===== src/rtl/stream_reduce_pkg.sv =====
// Shared stream definitions for stream_reduce: flag bit positions and FSM states.
// Used by stream_reduce and stream_reduce_acc.
package stream_reduce_pkg;

  // Master flag vector layout: {again, first, last, vld}
  localparam int MF_AGAIN = 3;
  localparam int MF_FIRST = 2;
  localparam int MF_LAST  = 1;
  localparam int MF_VLD   = 0;

  // Slave flag vector layout: {abt, bsy}
  localparam int SF_ABT = 1;
  localparam int SF_BSY = 0;

  // Reducer states: waiting for a packet start, or summing a group
  typedef enum logic [0:0] {
    ST_IDLE = 1'b0,
    ST_ACC  = 1'b1
  } state_t;

endpackage


===== src/rtl/stream_reduce_acc.sv =====
// Group accumulator for stream_reduce: running sum, beat counter, group size and
// close detection. o_sum / o_close describe the beat presented this cycle, so the
// top can load the output register in the same cycle the closing beat is accepted.
// With STREAM_REDUCE_SAT_EN defined the sum saturates at all-ones of WO bits.
module stream_reduce_acc
  import stream_reduce_pkg::*;
#(
  parameter int W    = 32,
  parameter int NMAX = 16,
  parameter int CW   = 5,
  parameter int WO   = 36
) (
  input  logic          clk,
  input  logic          rst_n,
  input  logic          i_clear,
  input  logic          i_start,
  input  logic          i_cont,
  input  logic          i_last,
  input  logic [W-1:0]  i_d,
  input  logic [CW-1:0] i_n,
  output logic [WO-1:0] o_sum,
  output logic          o_close
);

  logic [WO-1:0] r_acc;
  logic [CW-1:0] r_cnt;
  logic [CW-1:0] r_ng;

  logic          w_step;
  logic [CW-1:0] w_n_eff;
  logic [WO-1:0] w_base;
  logic [CW-1:0] w_base_cnt;
  logic [CW-1:0] w_ng;
  logic [CW-1:0] w_cnt;
  logic [WO:0]   w_wide;

  // Next sum/count for the presented beat; a start beat begins from an empty group
  always_comb begin
    w_n_eff = i_n;
    if (i_n == '0) begin
      w_n_eff = CW'(1);
    end else if (i_n > CW'(NMAX)) begin
      // Groups larger than NMAX could overflow the widened sum, so clamp them
      w_n_eff = CW'(NMAX);
    end
    w_step     = i_start | i_cont;
    w_base     = i_start ? '0 : r_acc;
    w_base_cnt = i_start ? '0 : r_cnt;
    w_ng       = i_start ? w_n_eff : r_ng;
    w_wide     = {1'b0, w_base} + {{(WO + 1 - W){1'b0}}, i_d};
`ifdef STREAM_REDUCE_SAT_EN
    // Carry out means the true sum no longer fits; pin it at the maximum
    o_sum      = w_wide[WO] ? {WO{1'b1}} : w_wide[WO-1:0];
`else
    o_sum      = w_wide[WO-1:0];
`endif
    w_cnt      = w_base_cnt + CW'(1);
    o_close    = w_step & ((w_cnt == w_ng) | i_last);
  end

  // Group state: cleared on abort or close, otherwise updated per accepted beat
  always_ff @(posedge clk or negedge rst_n) begin
    if (!rst_n) begin
      r_acc <= '0;
      r_cnt <= '0;
      r_ng  <= CW'(1);
    end else if (i_clear) begin
      r_acc <= '0;
      r_cnt <= '0;
    end else if (w_step) begin
      if (i_start) begin
        r_ng <= w_n_eff;
      end
      if (o_close) begin
        r_acc <= '0;
        r_cnt <= '0;
      end else begin
        r_acc <= o_sum;
        r_cnt <= w_cnt;
      end
    end
  end

endmodule


===== src/rtl/stream_reduce.sv =====
// stream_reduce: collapses each run of N beats of a packet into one beat carrying
// their sum, moving first/last framing to the first/last output beat.
// Handshake: a beat moves across an interface in a cycle where its vld=1 and the
// receiver's bsy=0; the upstream bsy is cd_vld & dc_bsy (the only combinational
// path), abt is passed straight upstream and flushes all state one cycle later.
// Optional feature macro: STREAM_REDUCE_SAT_EN (saturating W-bit sum instead of
// the widened W+$clog2(NMAX)-bit sum).
module stream_reduce
  import stream_reduce_pkg::*;
#(
  parameter  int W    = 32,
  parameter  int NMAX = 16,
  localparam int CW   = $clog2(NMAX + 1),
`ifdef STREAM_REDUCE_SAT_EN
  localparam int WO   = W
`else
  localparam int WO   = W + $clog2(NMAX)
`endif
) (
  input  logic          clk,
  input  logic          rst_n,
  input  logic [CW-1:0] N,
  input  logic [W-1:0]  uc_d0,
  input  logic [3:0]    uc_mflags,
  output logic [1:0]    cu_sflags,
  output logic [WO-1:0] cd_d0,
  output logic [3:0]    cd_mflags,
  input  logic [1:0]    dc_sflags,
  output state_t        o_dbg_state
);

  state_t        r_state;
  logic          r_grp_first;
  logic [WO-1:0] r_d0;
  logic          r_vld;
  logic          r_first;
  logic          r_last;
  logic          r_again;

  logic          w_uc_vld;
  logic          w_uc_first;
  logic          w_uc_last;
  logic          w_unused_again;
  logic          w_dc_bsy;
  logic          w_dc_abt;
  logic          w_cu_bsy;
  logic          w_take;
  logic          w_start;
  logic          w_cont;
  logic          w_drain;
  logic [WO-1:0] w_sum;
  logic          w_close;

  // Flag unpacking and handshake decode
  always_comb begin
    w_uc_vld       = uc_mflags[MF_VLD];
    w_uc_first     = uc_mflags[MF_FIRST];
    w_uc_last      = uc_mflags[MF_LAST];
    w_unused_again = uc_mflags[MF_AGAIN];
    w_dc_bsy       = dc_sflags[SF_BSY];
    w_dc_abt       = dc_sflags[SF_ABT];
    w_cu_bsy       = r_vld & w_dc_bsy;
    // Beats accepted during an abort are discarded, so they never reach the group
    w_take         = w_uc_vld & ~w_cu_bsy & ~w_dc_abt;
    // A first beat always (re)starts a packet, abandoning any partial group
    w_start        = w_take & w_uc_first;
    w_cont         = w_take & ~w_uc_first & (r_state == ST_ACC);
    w_drain        = r_vld & ~w_dc_bsy;
  end

  stream_reduce_acc #(
    .W    (W),
    .NMAX (NMAX),
    .CW   (CW),
    .WO   (WO)
  ) u_acc (
    .clk     (clk),
    .rst_n   (rst_n),
    .i_clear (w_dc_abt),
    .i_start (w_start),
    .i_cont  (w_cont),
    .i_last  (w_uc_last),
    .i_d     (uc_d0),
    .i_n     (N),
    .o_sum   (w_sum),
    .o_close (w_close)
  );

  // Packet FSM and single-entry output register (load and drain may coincide)
  always_ff @(posedge clk or negedge rst_n) begin
    if (!rst_n) begin
      r_state     <= ST_IDLE;
      r_grp_first <= 1'b0;
      r_d0        <= '0;
      r_vld       <= 1'b0;
      r_first     <= 1'b0;
      r_last      <= 1'b0;
      r_again     <= 1'b0;
    end else if (w_dc_abt) begin
      r_state     <= ST_IDLE;
      r_grp_first <= 1'b0;
      r_vld       <= 1'b0;
      r_again     <= 1'b0;
    end else begin
      r_again <= r_vld & w_dc_bsy;
      if (w_close) begin
        r_d0        <= w_sum;
        r_vld       <= 1'b1;
        r_first     <= w_start | r_grp_first;
        r_last      <= w_uc_last;
        r_grp_first <= 1'b0;
        r_state     <= w_uc_last ? ST_IDLE : ST_ACC;
      end else begin
        if (w_drain) begin
          r_vld <= 1'b0;
        end
        if (w_start) begin
          r_grp_first <= 1'b1;
          r_state     <= ST_ACC;
        end
      end
    end
  end

  // Flag packing toward both neighbours
  always_comb begin
    cu_sflags           = '0;
    cu_sflags[SF_ABT]   = w_dc_abt;
    cu_sflags[SF_BSY]   = w_cu_bsy;
    cd_mflags           = '0;
    cd_mflags[MF_AGAIN] = r_again;
    cd_mflags[MF_FIRST] = r_first;
    cd_mflags[MF_LAST]  = r_last;
    cd_mflags[MF_VLD]   = r_vld;
    cd_d0               = r_d0;
    o_dbg_state         = r_state;
  end

endmodule


===== config.mk =====
export PLATFORM = asap7
export DESIGN_NAME = stream_reduce
export DESIGN_NICKNAME = d
export VERILOG_FILES = /design/src/rtl/stream_reduce_pkg.sv /design/src/rtl/stream_reduce_acc.sv /design/src/rtl/stream_reduce.sv
export SDC_FILE = /design/constraint.sdc
export NUM_CORES = 1
export LEC_CHECK = 0
export ABC_CLOCK_PERIOD_IN_PS = 1015
export BUFFER_PORTS_ARGS = -buffer_cell BUFx2_ASAP7_75t_R
export CAP_MARGIN = 20
export CORE_MARGIN = 1
export CORE_UTILIZATION = 61
export CORNER = WC
export CTS_CLUSTER_SIZE = 25
export DETAILED_ROUTE_END_ITERATION = 10
export PLACE_DENSITY = 0.92
export RECOVER_POWER = 50
export SYNTH_ARGS = -nofsm -noshare
export SYNTH_HDL_FRONTEND = slang
export SYNTH_HIERARCHICAL = 1
export SYNTH_MINIMUM_KEEP_SIZE = 0
export SYNTH_SLANG_ARGS = --single-unit

===== constraint.sdc =====
# times in ps, capacitances in fF
create_clock -name clk -period 1015 [get_ports clk]
set_input_delay 50.75 -clock clk [delete_from_list [all_inputs] [get_ports clk]]
set_output_delay 50.75 -clock clk [all_outputs]
set_load 1 [all_outputs]

==> metrics, run 1 <==
Mapped Area 124 µm²; Ys Warns 33; Max-slew headroom 0.000466; GR Util All Layers 0.118; FMAX 1150 MHz; setup slack after layout 146 ps; min-delay src dc_sflags[1]; Final Hold Viols 0; wire length on M2 850 µm; die area 264 µm²; post-route ant nets 0; wire length on M4 309 µm; FFs w/ async S/R, synth 1.00; die height 16.2 µm; CP Launch Type register; core area 199 µm²; worst-margin pin slew 320 ps; Longest Clk Path Bufs 2; RSZ-0062 raised after global routing no; WL/cell 2.14 µm; Nets 1139; Iter 0 DRT Violations 288; # rows 52; CTS Buf Count 9; Static Leak 1400 nW; Area contributors post-synth DFFASRHQNx1, AO21x1, XNOR2x2; final WL 2570 µm; htree depth 3; Worst Hold Depth 3; power per cell area 1600 mW/mm²; residual DRC count 0; Detail Placement HPWL 1940 µm; worst r2r path cells 14; Skew-Pair Late Insertion Delay 99 ps; top layer used by detailed routing M5; DRT Pass-1 Iters 4; Distinct cells, synth 52; CP max stage delay 95 ps; Yosys top cell by area DFFASRHQNx1; Post-CTS Setup Bufs 0; Worst IR Drop VDD 571 µV; vias 9537; Layout Skew 8.02 ps; CP cell instances OA211x2 > AND2x2 > BUFx5 > NOR3x1 > OA211x2 > OR4x1 > OA211x2 > AND2x2 > AO211x2 > AOI21x1 > OA21x2 > XNOR2x1 > AND3x1 > AO21x1; FF-to-FF End cd_d0[35]$_DFFE_PN0P_; Req. time, crit path 1085 ps; largest net degree at the start of global routing 48; WP buf/inv 1; hold path endpoint u_acc/r_ng[0]$_DFFE_PN1P_; Final min period 869 ps; Area growth syn-to-layout 6.52%; Worst R2R Start r_vld$_DFFE_PN0P_; Post-DP Area 129 µm²; Finished Cell Area 132 µm²; R2R setup slack 146 ps; port buffer count 86; Clock Tree Root BUFx4; layout cell share with drive strength beyond 1 0.314; Final period util 0.856; Routability Congestion 0.593; post-synthesis cell count 985; Max Cap Violations 0; min-delay worst type input port to register; Synth Register Bits 88; post-layout total power 0.211 mW; Crit path arrival time 938 ps; Die Span X 16.2 µm; kind of critical path register to register; cell family with most CP delay compound AO/OA/AOI/OAI gates; Hold-fix buffers, CTS 9; Main synth FF type DFFASRHQNx1; setup TNS 0 ps; first-pass GRT wire length 4110 µm; worst-path maximum fanout 47; Initial Utilization 0.621; crit path capture type register; antenna cell count 0; Slew Viols, Final 0; status completed; Yosys top cell area share 0.270; Crit-path slowest cell BUFx5; Seq/Total Area, Yosys 0.270; Clk pin slew, worst setup/hold paths 41 ps; most used cell, CP OA211x2; worst slack, placed 114 ps; Post-CTS Resized 0; vias per cell 7.94; gr ovfl total 0; I/O Pins 88; vias in the first global route 8619; mean post-synth cell area 0.126 µm²; TritonCTS clock tree built; CTS sink cnt 88; Finished Core Util 0.661; M3 wire len 1330 µm; Final setup violation count 0
## worst min-delay path: cells and delay by family
| family | cells | cell delay [ps] |
|---|---|---|
| compound gates | 1 | 13 |
| buf+inv | 1 | 37 |
| simple gates | 1 | 32 |
## stage by stage
step / hold WS (ps) / cells
finish: 7.64 / 1201
global route: 2.24 / 1201
CTS: 1.11 / 1200
detailed placement: 85.3 / 1176
global placement: 80.6 / 1176
floorplan: 7.91 / 1071
## per-layer routing
metal | GRT usage | vias to the layer above
M4 | 0.0257 | 91
M6 | 0 | 0
M5 | 0.0307 | 0
M2 | 0.268 | 5185
M3 | 0.249 | 734
M1 | - | 3527
M7 | 0 | -
## cell families after synthesis
group | count (synthesis) | share of synthesized area
adder cells (fa/ha/maj) | 11 | 0.0123
XOR/XNOR | 78 | 0.102
buffers and inverters | 214 | 0.111
AND/OR/NAND/NOR | 298 | 0.223
flip-flops | 88 | 0.270
other | 2 | 0.000707
AO/OA/AOI/OAI | 294 | 0.282
## flip-flops by register name (all words and copies together), names as in the netlist, 5 cells and up
| register | count |
|---|---|
| cd_d0 | 36 |
| u_acc/r_acc | 36 |
| u_acc/r_ng | 5 |
| u_acc/r_cnt | 5 |
## synth_stat cells (12+ instances only)
cell,n
INVx1,115
OAI21x1,29
AO21x1,84
OR3x1,33
XNOR2x2,40
DFFASRHQNx1,88
NAND2x1,64
AND3x1,65
XOR2x2,34
OA211x2,30
BUFx2,73
AND2x2,48
AO22x1,15
AO221x1,28
OA21x2,22
BUFx3,15
NOR2x1,40
AOI21x1,15
OR2x2,12
OR4x1,13
AO32x1,30
## power by group
part | internal [mW] | switching (mW) | total, mW
clock | 0.0258 | 0.0274 | 0.0532
combinational | 0.0378 | 0.0419 | 0.0808
sequential | 0.0717 | 0.00544 | 0.0773
## how the worst max path moves through the flow
stage | from | endpoint | slack, ps | cells past startpoint
global placement | dc_sflags[1] | cd_d0[35]$_DFFE_PN0P_ | 123 | 16
floorplan | r_vld$_DFFE_PN0P_ | cd_d0[28]$_DFFE_PN0P_ | 45 | 20
global route | r_vld$_DFFE_PN0P_ | cd_d0[35]$_DFFE_PN0P_ | 124 | 14
finish | r_vld$_DFFE_PN0P_ | cd_d0[35]$_DFFE_PN0P_ | 146 | 14
CTS | r_vld$_DFFE_PN0P_ | cd_d0[35]$_DFFE_PN0P_ | 159 | 14
detailed placement | dc_sflags[1] | cd_d0[35]$_DFFE_PN0P_ | 114 | 16
## placed cells by master (no fill, tap or decap), types with 5 or more instances in the layout
master         n
OAI22x1       10
MAJx2         10
AOI21x1       15
NAND2x1       64
AOI22x1        7
AND2x2        48
OA211x2       30
BUFx4          9
AO221x1       28
BUFx2        107
NOR2x1        40
AOI211x1       5
TIEHIx1       88
OR2x2         12
OR4x1         13
NOR3x1         7
INVx1        114
AO22x1        15
XOR2x2        34
DFFASRHQNx1   88
OAI21x1       29
OA21x2        22
XNOR2x2       40
NAND3x1        5
AO32x1        30
OR3x1         33
AND3x1        65
AO21x1        84
## area by class of cell
class                   count  area, µm²
inverters                 117       5.18
clock buffers              14       1.78
well taps                 104       3.03
flip-flops and latches     88       33.4
multi-input cells         681       76.6
repair buffers            108       7.93
fillers                  1017       67.6
tie cells                  88       3.85
clock inverters             1     0.0729
No activity file was read; power rests on OpenSTA's default activity.
==> inputs of run 2 (changes only) <==
Settings changed: RECOVER_POWER 50 to 100.
==> metrics, run 2 (synthesis results as in run 1) <==
crit path capture type register; Detail Placement HPWL 1940 µm (unchanged); Max-slew headroom 0.000466 (unchanged); status completed; Crit path arrival time 935 ps (-3 ps); worst-margin pin slew 320 ps (unchanged); setup TNS 0 ps (unchanged); min-delay worst type input port to register; TritonCTS clock tree built; Layout Skew 8.02 ps (unchanged); Clk pin slew, worst setup/hold paths 41 ps (about the same); fillers 1019 (+0.20%); vias 9537 (unchanged); wire length on M4 309 µm (unchanged); Longest Clk Path Bufs 2 (unchanged); CTS Buf Count 9 (unchanged); Max Cap Violations 0 (unchanged); WL/cell 2.14 µm (unchanged); final WL 2570 µm (unchanged); Worst R2R Start r_vld$_DFFE_PN0P_; die area 264 µm² (unchanged); Req. time, crit path 1085 ps (about the same); GR Util All Layers 0.118 (unchanged); I/O Pins 88 (unchanged); vias in the first global route 8619 (unchanged); Slew Viols, Final 0 (unchanged); htree depth 3 (unchanged); Worst IR Drop VDD 571 µV (about the same); die height 16.2 µm (unchanged); Die Span X 16.2 µm (unchanged); Skew-Pair Late Insertion Delay 99 ps (about the same); min-delay src dc_sflags[1]; residual DRC count 0 (unchanged); Initial Utilization 0.621 (unchanged); Post-DP Area 129 µm² (unchanged); RSZ-0062 raised after global routing no; Clock Tree Root BUFx4; origin of the worst setup path r_vld$_DFFE_PN0P_; power per cell area 1600 mW/mm² (about the same); antenna cell count 0 (unchanged); commonest non-fill, non-tap cell in the layout INVx1; Post-CTS Resized 0 (unchanged); Final Hold Viols 0 (unchanged); Area growth syn-to-layout 6.49% (about the same); gr ovfl total 0 (unchanged); worst-path maximum fanout 47 (unchanged); port buffer count 86 (unchanged); most frequent cells in the layout INVx1, BUFx2, DFFASRHQNx1, TIEHIx1, AO21x1; DRT Pass-1 Iters 4 (unchanged); wire length on M2 850 µm (unchanged); Final period util 0.853 (-0.00296); core area 199 µm² (unchanged); CTS sink cnt 88 (unchanged); Static Leak 1400 nW (about the same); CP Launch Type register; kind of critical path register to register; Finished Cell Area 132 µm² (about the same); FMAX 1160 MHz (+0.35%); vias per cell 7.94 (unchanged); Iter 0 DRT Violations 288 (unchanged); M3 wire len 1330 µm (unchanged); Final setup violation count 0 (unchanged); Routability Congestion 0.593 (unchanged); largest net degree at the start of global routing 48 (unchanged); layout cell share with drive strength beyond 1 0.313 (-0.000912); Final min period 866 ps (-3.01 ps); Nets 1139 (unchanged); post-route ant nets 0 (unchanged); first-pass GRT wire length 4110 µm (unchanged); # rows 52 (unchanged)
## run 2: changes by cell type in the layout (fill, tap and decap cells not counted)
cell   change
BUFx2      +1
BUFx3      -1
INVx2      -1
INVx1      +1
## run 2: critical path: stages (launching register included)
cell and delay (ps):
DFFASRHQNx1 92, OA211x2 56, AND2x2 60, BUFx5 94, NOR3x1 66, OA211x2 62
OR4x1 57, OA211x2 58, AND2x2 34, AO211x2 38, AOI21x1 54, OA21x2 54
XNOR2x1 32, AND3x1 41, AO21x1 25
## run 2: area by class of cell
class,count,area (µm²),share of cell area
timing repair buffer,108,7.92,0.0601
clock inverter,1,0.0729,0.000553
tap,104,3.03,0.0230
inverter,117,5.16,0.0392
tie,88,3.85,0.0292
multi-input combinational,681,76.6,0.581
clock buffer,14,1.78,0.0135
sequential,88,33.4,0.253
## run 2: final timing paths
check	end	slack (ps)	depth (start not counted)
worst max register to register	cd_d0[35]$_DFFE_PN0P_	149	14
worst min-delay path	u_acc/r_ng[0]$_DFFE_PN1P_	8	3
worst max-delay path	cd_d0[35]$_DFFE_PN0P_	149	14
min in group asynchronous	u_acc/r_acc[8]$_DFFE_PN0P_	52	3
worst min register to register	u_acc/r_ng[0]$_DFFE_PN1P_	87	1
max in group asynchronous	cd_d0[22]$_DFFE_PN0P_	701	4
## run 2: per-stage QoR
stage | instances | setup slack, ps | hold slack [ps] | total power, mW | utilization
6_report | 1201 | 149 | 7.64 | 0.211 | 0.661
3_3_place_gp | 1176 | 123 | 80.6 | 0.158 | 0.648
3_5_place_dp | 1176 | 114 | 85.3 | 0.159 | 0.648
2_1_floorplan | 1071 | 44.6 | 7.91 | 0.141 | -
5_1_grt | 1201 | 127 | 2.24 | 0.218 | 0.661
4_1_cts | 1200 | 159 | 1.11 | 0.211 | 0.661
## run 2: routing by layer
metal | GRT usage | part of all wire | vias up
M1 | - | - | 3527
M2 | 0.268 | 0.33 | 5185
M3 | 0.249 | 0.51 | 734
M4 | 0.0257 | 0.12 | 91
M5 | 0.0307 | 0.034 | 0
M6 | 0 | 0 | 0
M7 | 0 | 0 | -
## run 2: where the power goes
part           internal [mW]  switching, mW
Combinational         0.0378         0.0419
Sequential            0.0717        0.00544
Clock                 0.0258         0.0274
## run 2: what timing repair did
action | in CTS | in global routing
setup buffers | 0 | 0
endpoints found under the setup margin | 0 | 0
hold endpoints to repair | 49 | 1
hold buffers | 9 | 1
==> inputs of run 3 (changes only) <==
Settings changed: CELL_PAD_IN_SITES_DETAIL_PLACEMENT set to 1, CELL_PAD_IN_SITES_GLOBAL_PLACEMENT set to 1, CORE_UTILIZATION 61 to 48.
==> metrics, run 3 (synthesis results as in run 1) <==
Slew Viols, Final 51 (+51); CP Launch Type register; residual DRC count 0 (unchanged); Post-DP Area 130 µm² (+0.42%); status complete, but fails checks; Routability Congestion 0.564 (-4.9%); Post-CTS Resized 0 (unchanged); Finished Core Util 0.517 (-0.143); TritonCTS clock tree built; Crit path arrival time 964 ps (+29 ps); kind of critical path register to register; largest net degree at the start of global routing 51 (+6.3%); Max Cap Violations 0 (unchanged); WL/cell 2.33 µm (+8.6%); setup TNS 0 ps (unchanged); Hold-fix buffers, CTS 7 (-2); htree depth 3 (unchanged); Sequential cell area 33.4 µm² (unchanged); final WL 2820 µm (+9.8%); core area 255 µm² (+28%); crit path capture type register; Finished Cell Area 132 µm² (about the same); die area 326 µm² (+24%); GR Util All Layers 0.104 (-0.0142); commonest non-fill, non-tap cell in the layout INVx1; DRT Pass-1 Iters 4 (unchanged); I/O Pins 88 (unchanged); Die Span X 18.1 µm (+11%); Clk pin slew, worst setup/hold paths 45 ps (+4 ps); Initial Utilization 0.486 (-0.135); antenna cell count 0 (unchanged); Clock Tree Root BUFx4; vias in the first global route 8968 (+4.0%); post-layout total power 0.205 mW (-2.9%); hold slack final 2.49 ps (-5.15 ps); Detail Placement HPWL 2120 µm (+9.1%); die height 18.1 µm (+11%); fillers 1823 (+79%); Final min period 892 ps (+26.8 ps); Iter 0 DRT Violations 203 (-30%); Max-slew headroom -0.209 (-0.209); gr ovfl total 0 (unchanged); Req. time, crit path 1087 ps (+2 ps); Longest Clk Path Bufs 2 (unchanged); FMAX 1120 MHz (-3.0%); Nets 1137 (-0.18%); # rows 59 (+13%); area of the multi-input gates 76.5 µm² (about the same); Post-CTS Setup Bufs 0 (unchanged); Layout Skew 8.53 ps (+0.513 ps); first-pass GRT wire length 4430 µm (+7.7%); Final period util 0.879 (+0.0264); post-route ant nets 0 (unchanged); vias 9435 (-1.1%); port buffer count 86 (unchanged); worst-margin pin slew 387 ps (+67.0 ps); layout cell share with drive strength beyond 1 0.311 (-0.00154); violations in the final reports slew limit; Final Hold Viols 0 (unchanged); Skew-Pair Late Insertion Delay 100 ps (+2 ps); Final setup violation count 0 (unchanged); vias per cell 7.77 (-2.1%); RSZ-0062 raised after global routing no; CTS sink cnt 88 (unchanged); Static Leak 1390 nW (-0.56%); Area growth syn-to-layout 6.47% (about the same); Worst IR Drop VDD 666 µV (+17%); power per cell area 1560 mW/mm² (-2.9%); min-delay worst type input port to register; worst-path maximum fanout 40 (-15%); most frequent cells in the layout INVx1, BUFx2, DFFASRHQNx1, TIEHIx1, AO21x1; CTS Buf Count 9 (unchanged)
==> run 3: worst paths after layout <==
| check | cells after the start | endpoint | start | slack [ps] |
|---|---|---|---|---|
| max in group asynchronous | 3 | u_acc/r_acc[30]$_DFFE_PN0P_ | rst_n | 706 |
| min in group asynchronous | 2 | cd_d0[27]$_DFFE_PN0P_ | rst_n | 45 |
| setup / recovery | 14 | cd_d0[35]$_DFFE_PN0P_ | r_vld$_DFFE_PN0P_ | 123 |
| setup reg to reg | 14 | cd_d0[35]$_DFFE_PN0P_ | r_vld$_DFFE_PN0P_ | 123 |
| hold / removal | 3 | u_acc/r_ng[0]$_DFFE_PN1P_ | dc_sflags[1] | 2 |
| hold reg to reg | 1 | u_acc/r_ng[0]$_DFFE_PN1P_ | u_acc/r_ng[0]$_DFFE_PN1P_ | 82 |
==> run 3: final cells by class <==
class	instances	share of cell area
clock buffer	12	0.00863
clock inverter	4	0.00277
inverter	117	0.0391
multi-input combinational	681	0.581
sequential	88	0.253
tap	118	0.0261
tie	88	0.0292
timing repair buffer	106	0.0600
==> run 3: worst max-delay path, cell delays in order (launching register included) <==
cell         delay, ps
DFFASRHQNx1         94
OA211x2             55
AND2x2              61
BUFx2              145
OR3x1               63
AO221x1             60
AND4x1              55
AOI211x1            22
AO21x1              48
AO211x2             40
AOI21x1             55
OA21x2              54
XNOR2x1             32
AND3x1              42
AO21x1              26
==> run 3: report_power, final <==
group          leakage (nW)  switching, mW  internal, mW  total [mW]
Clock                  23.7         0.0302        0.0165      0.0467
Sequential              177        0.00559        0.0716      0.0774
Combinational          1190         0.0421        0.0377      0.0810
Total                  1390         0.0779         0.126       0.205
==> run 3: per-layer routing <==
metal | vias up | wire length, µm | GRT usage
M1 | 3526 | - | -
M2 | 5325 | 1040 | 0.233
M3 | 506 | 1460 | 0.226
M4 | 78 | 238 | 0.0216
M5 | 0 | 79 | 0.0229
M6 | 0 | 0 | 0
M7 | - | 0 | 0
==> run 3: per-stage QoR <==
stage,std cells,setup slack (ps)
floorplan,1071,44.6
global placement,1190,125
detailed placement,1190,115
CTS,1213,156
global route,1214,101
finish,1214,123
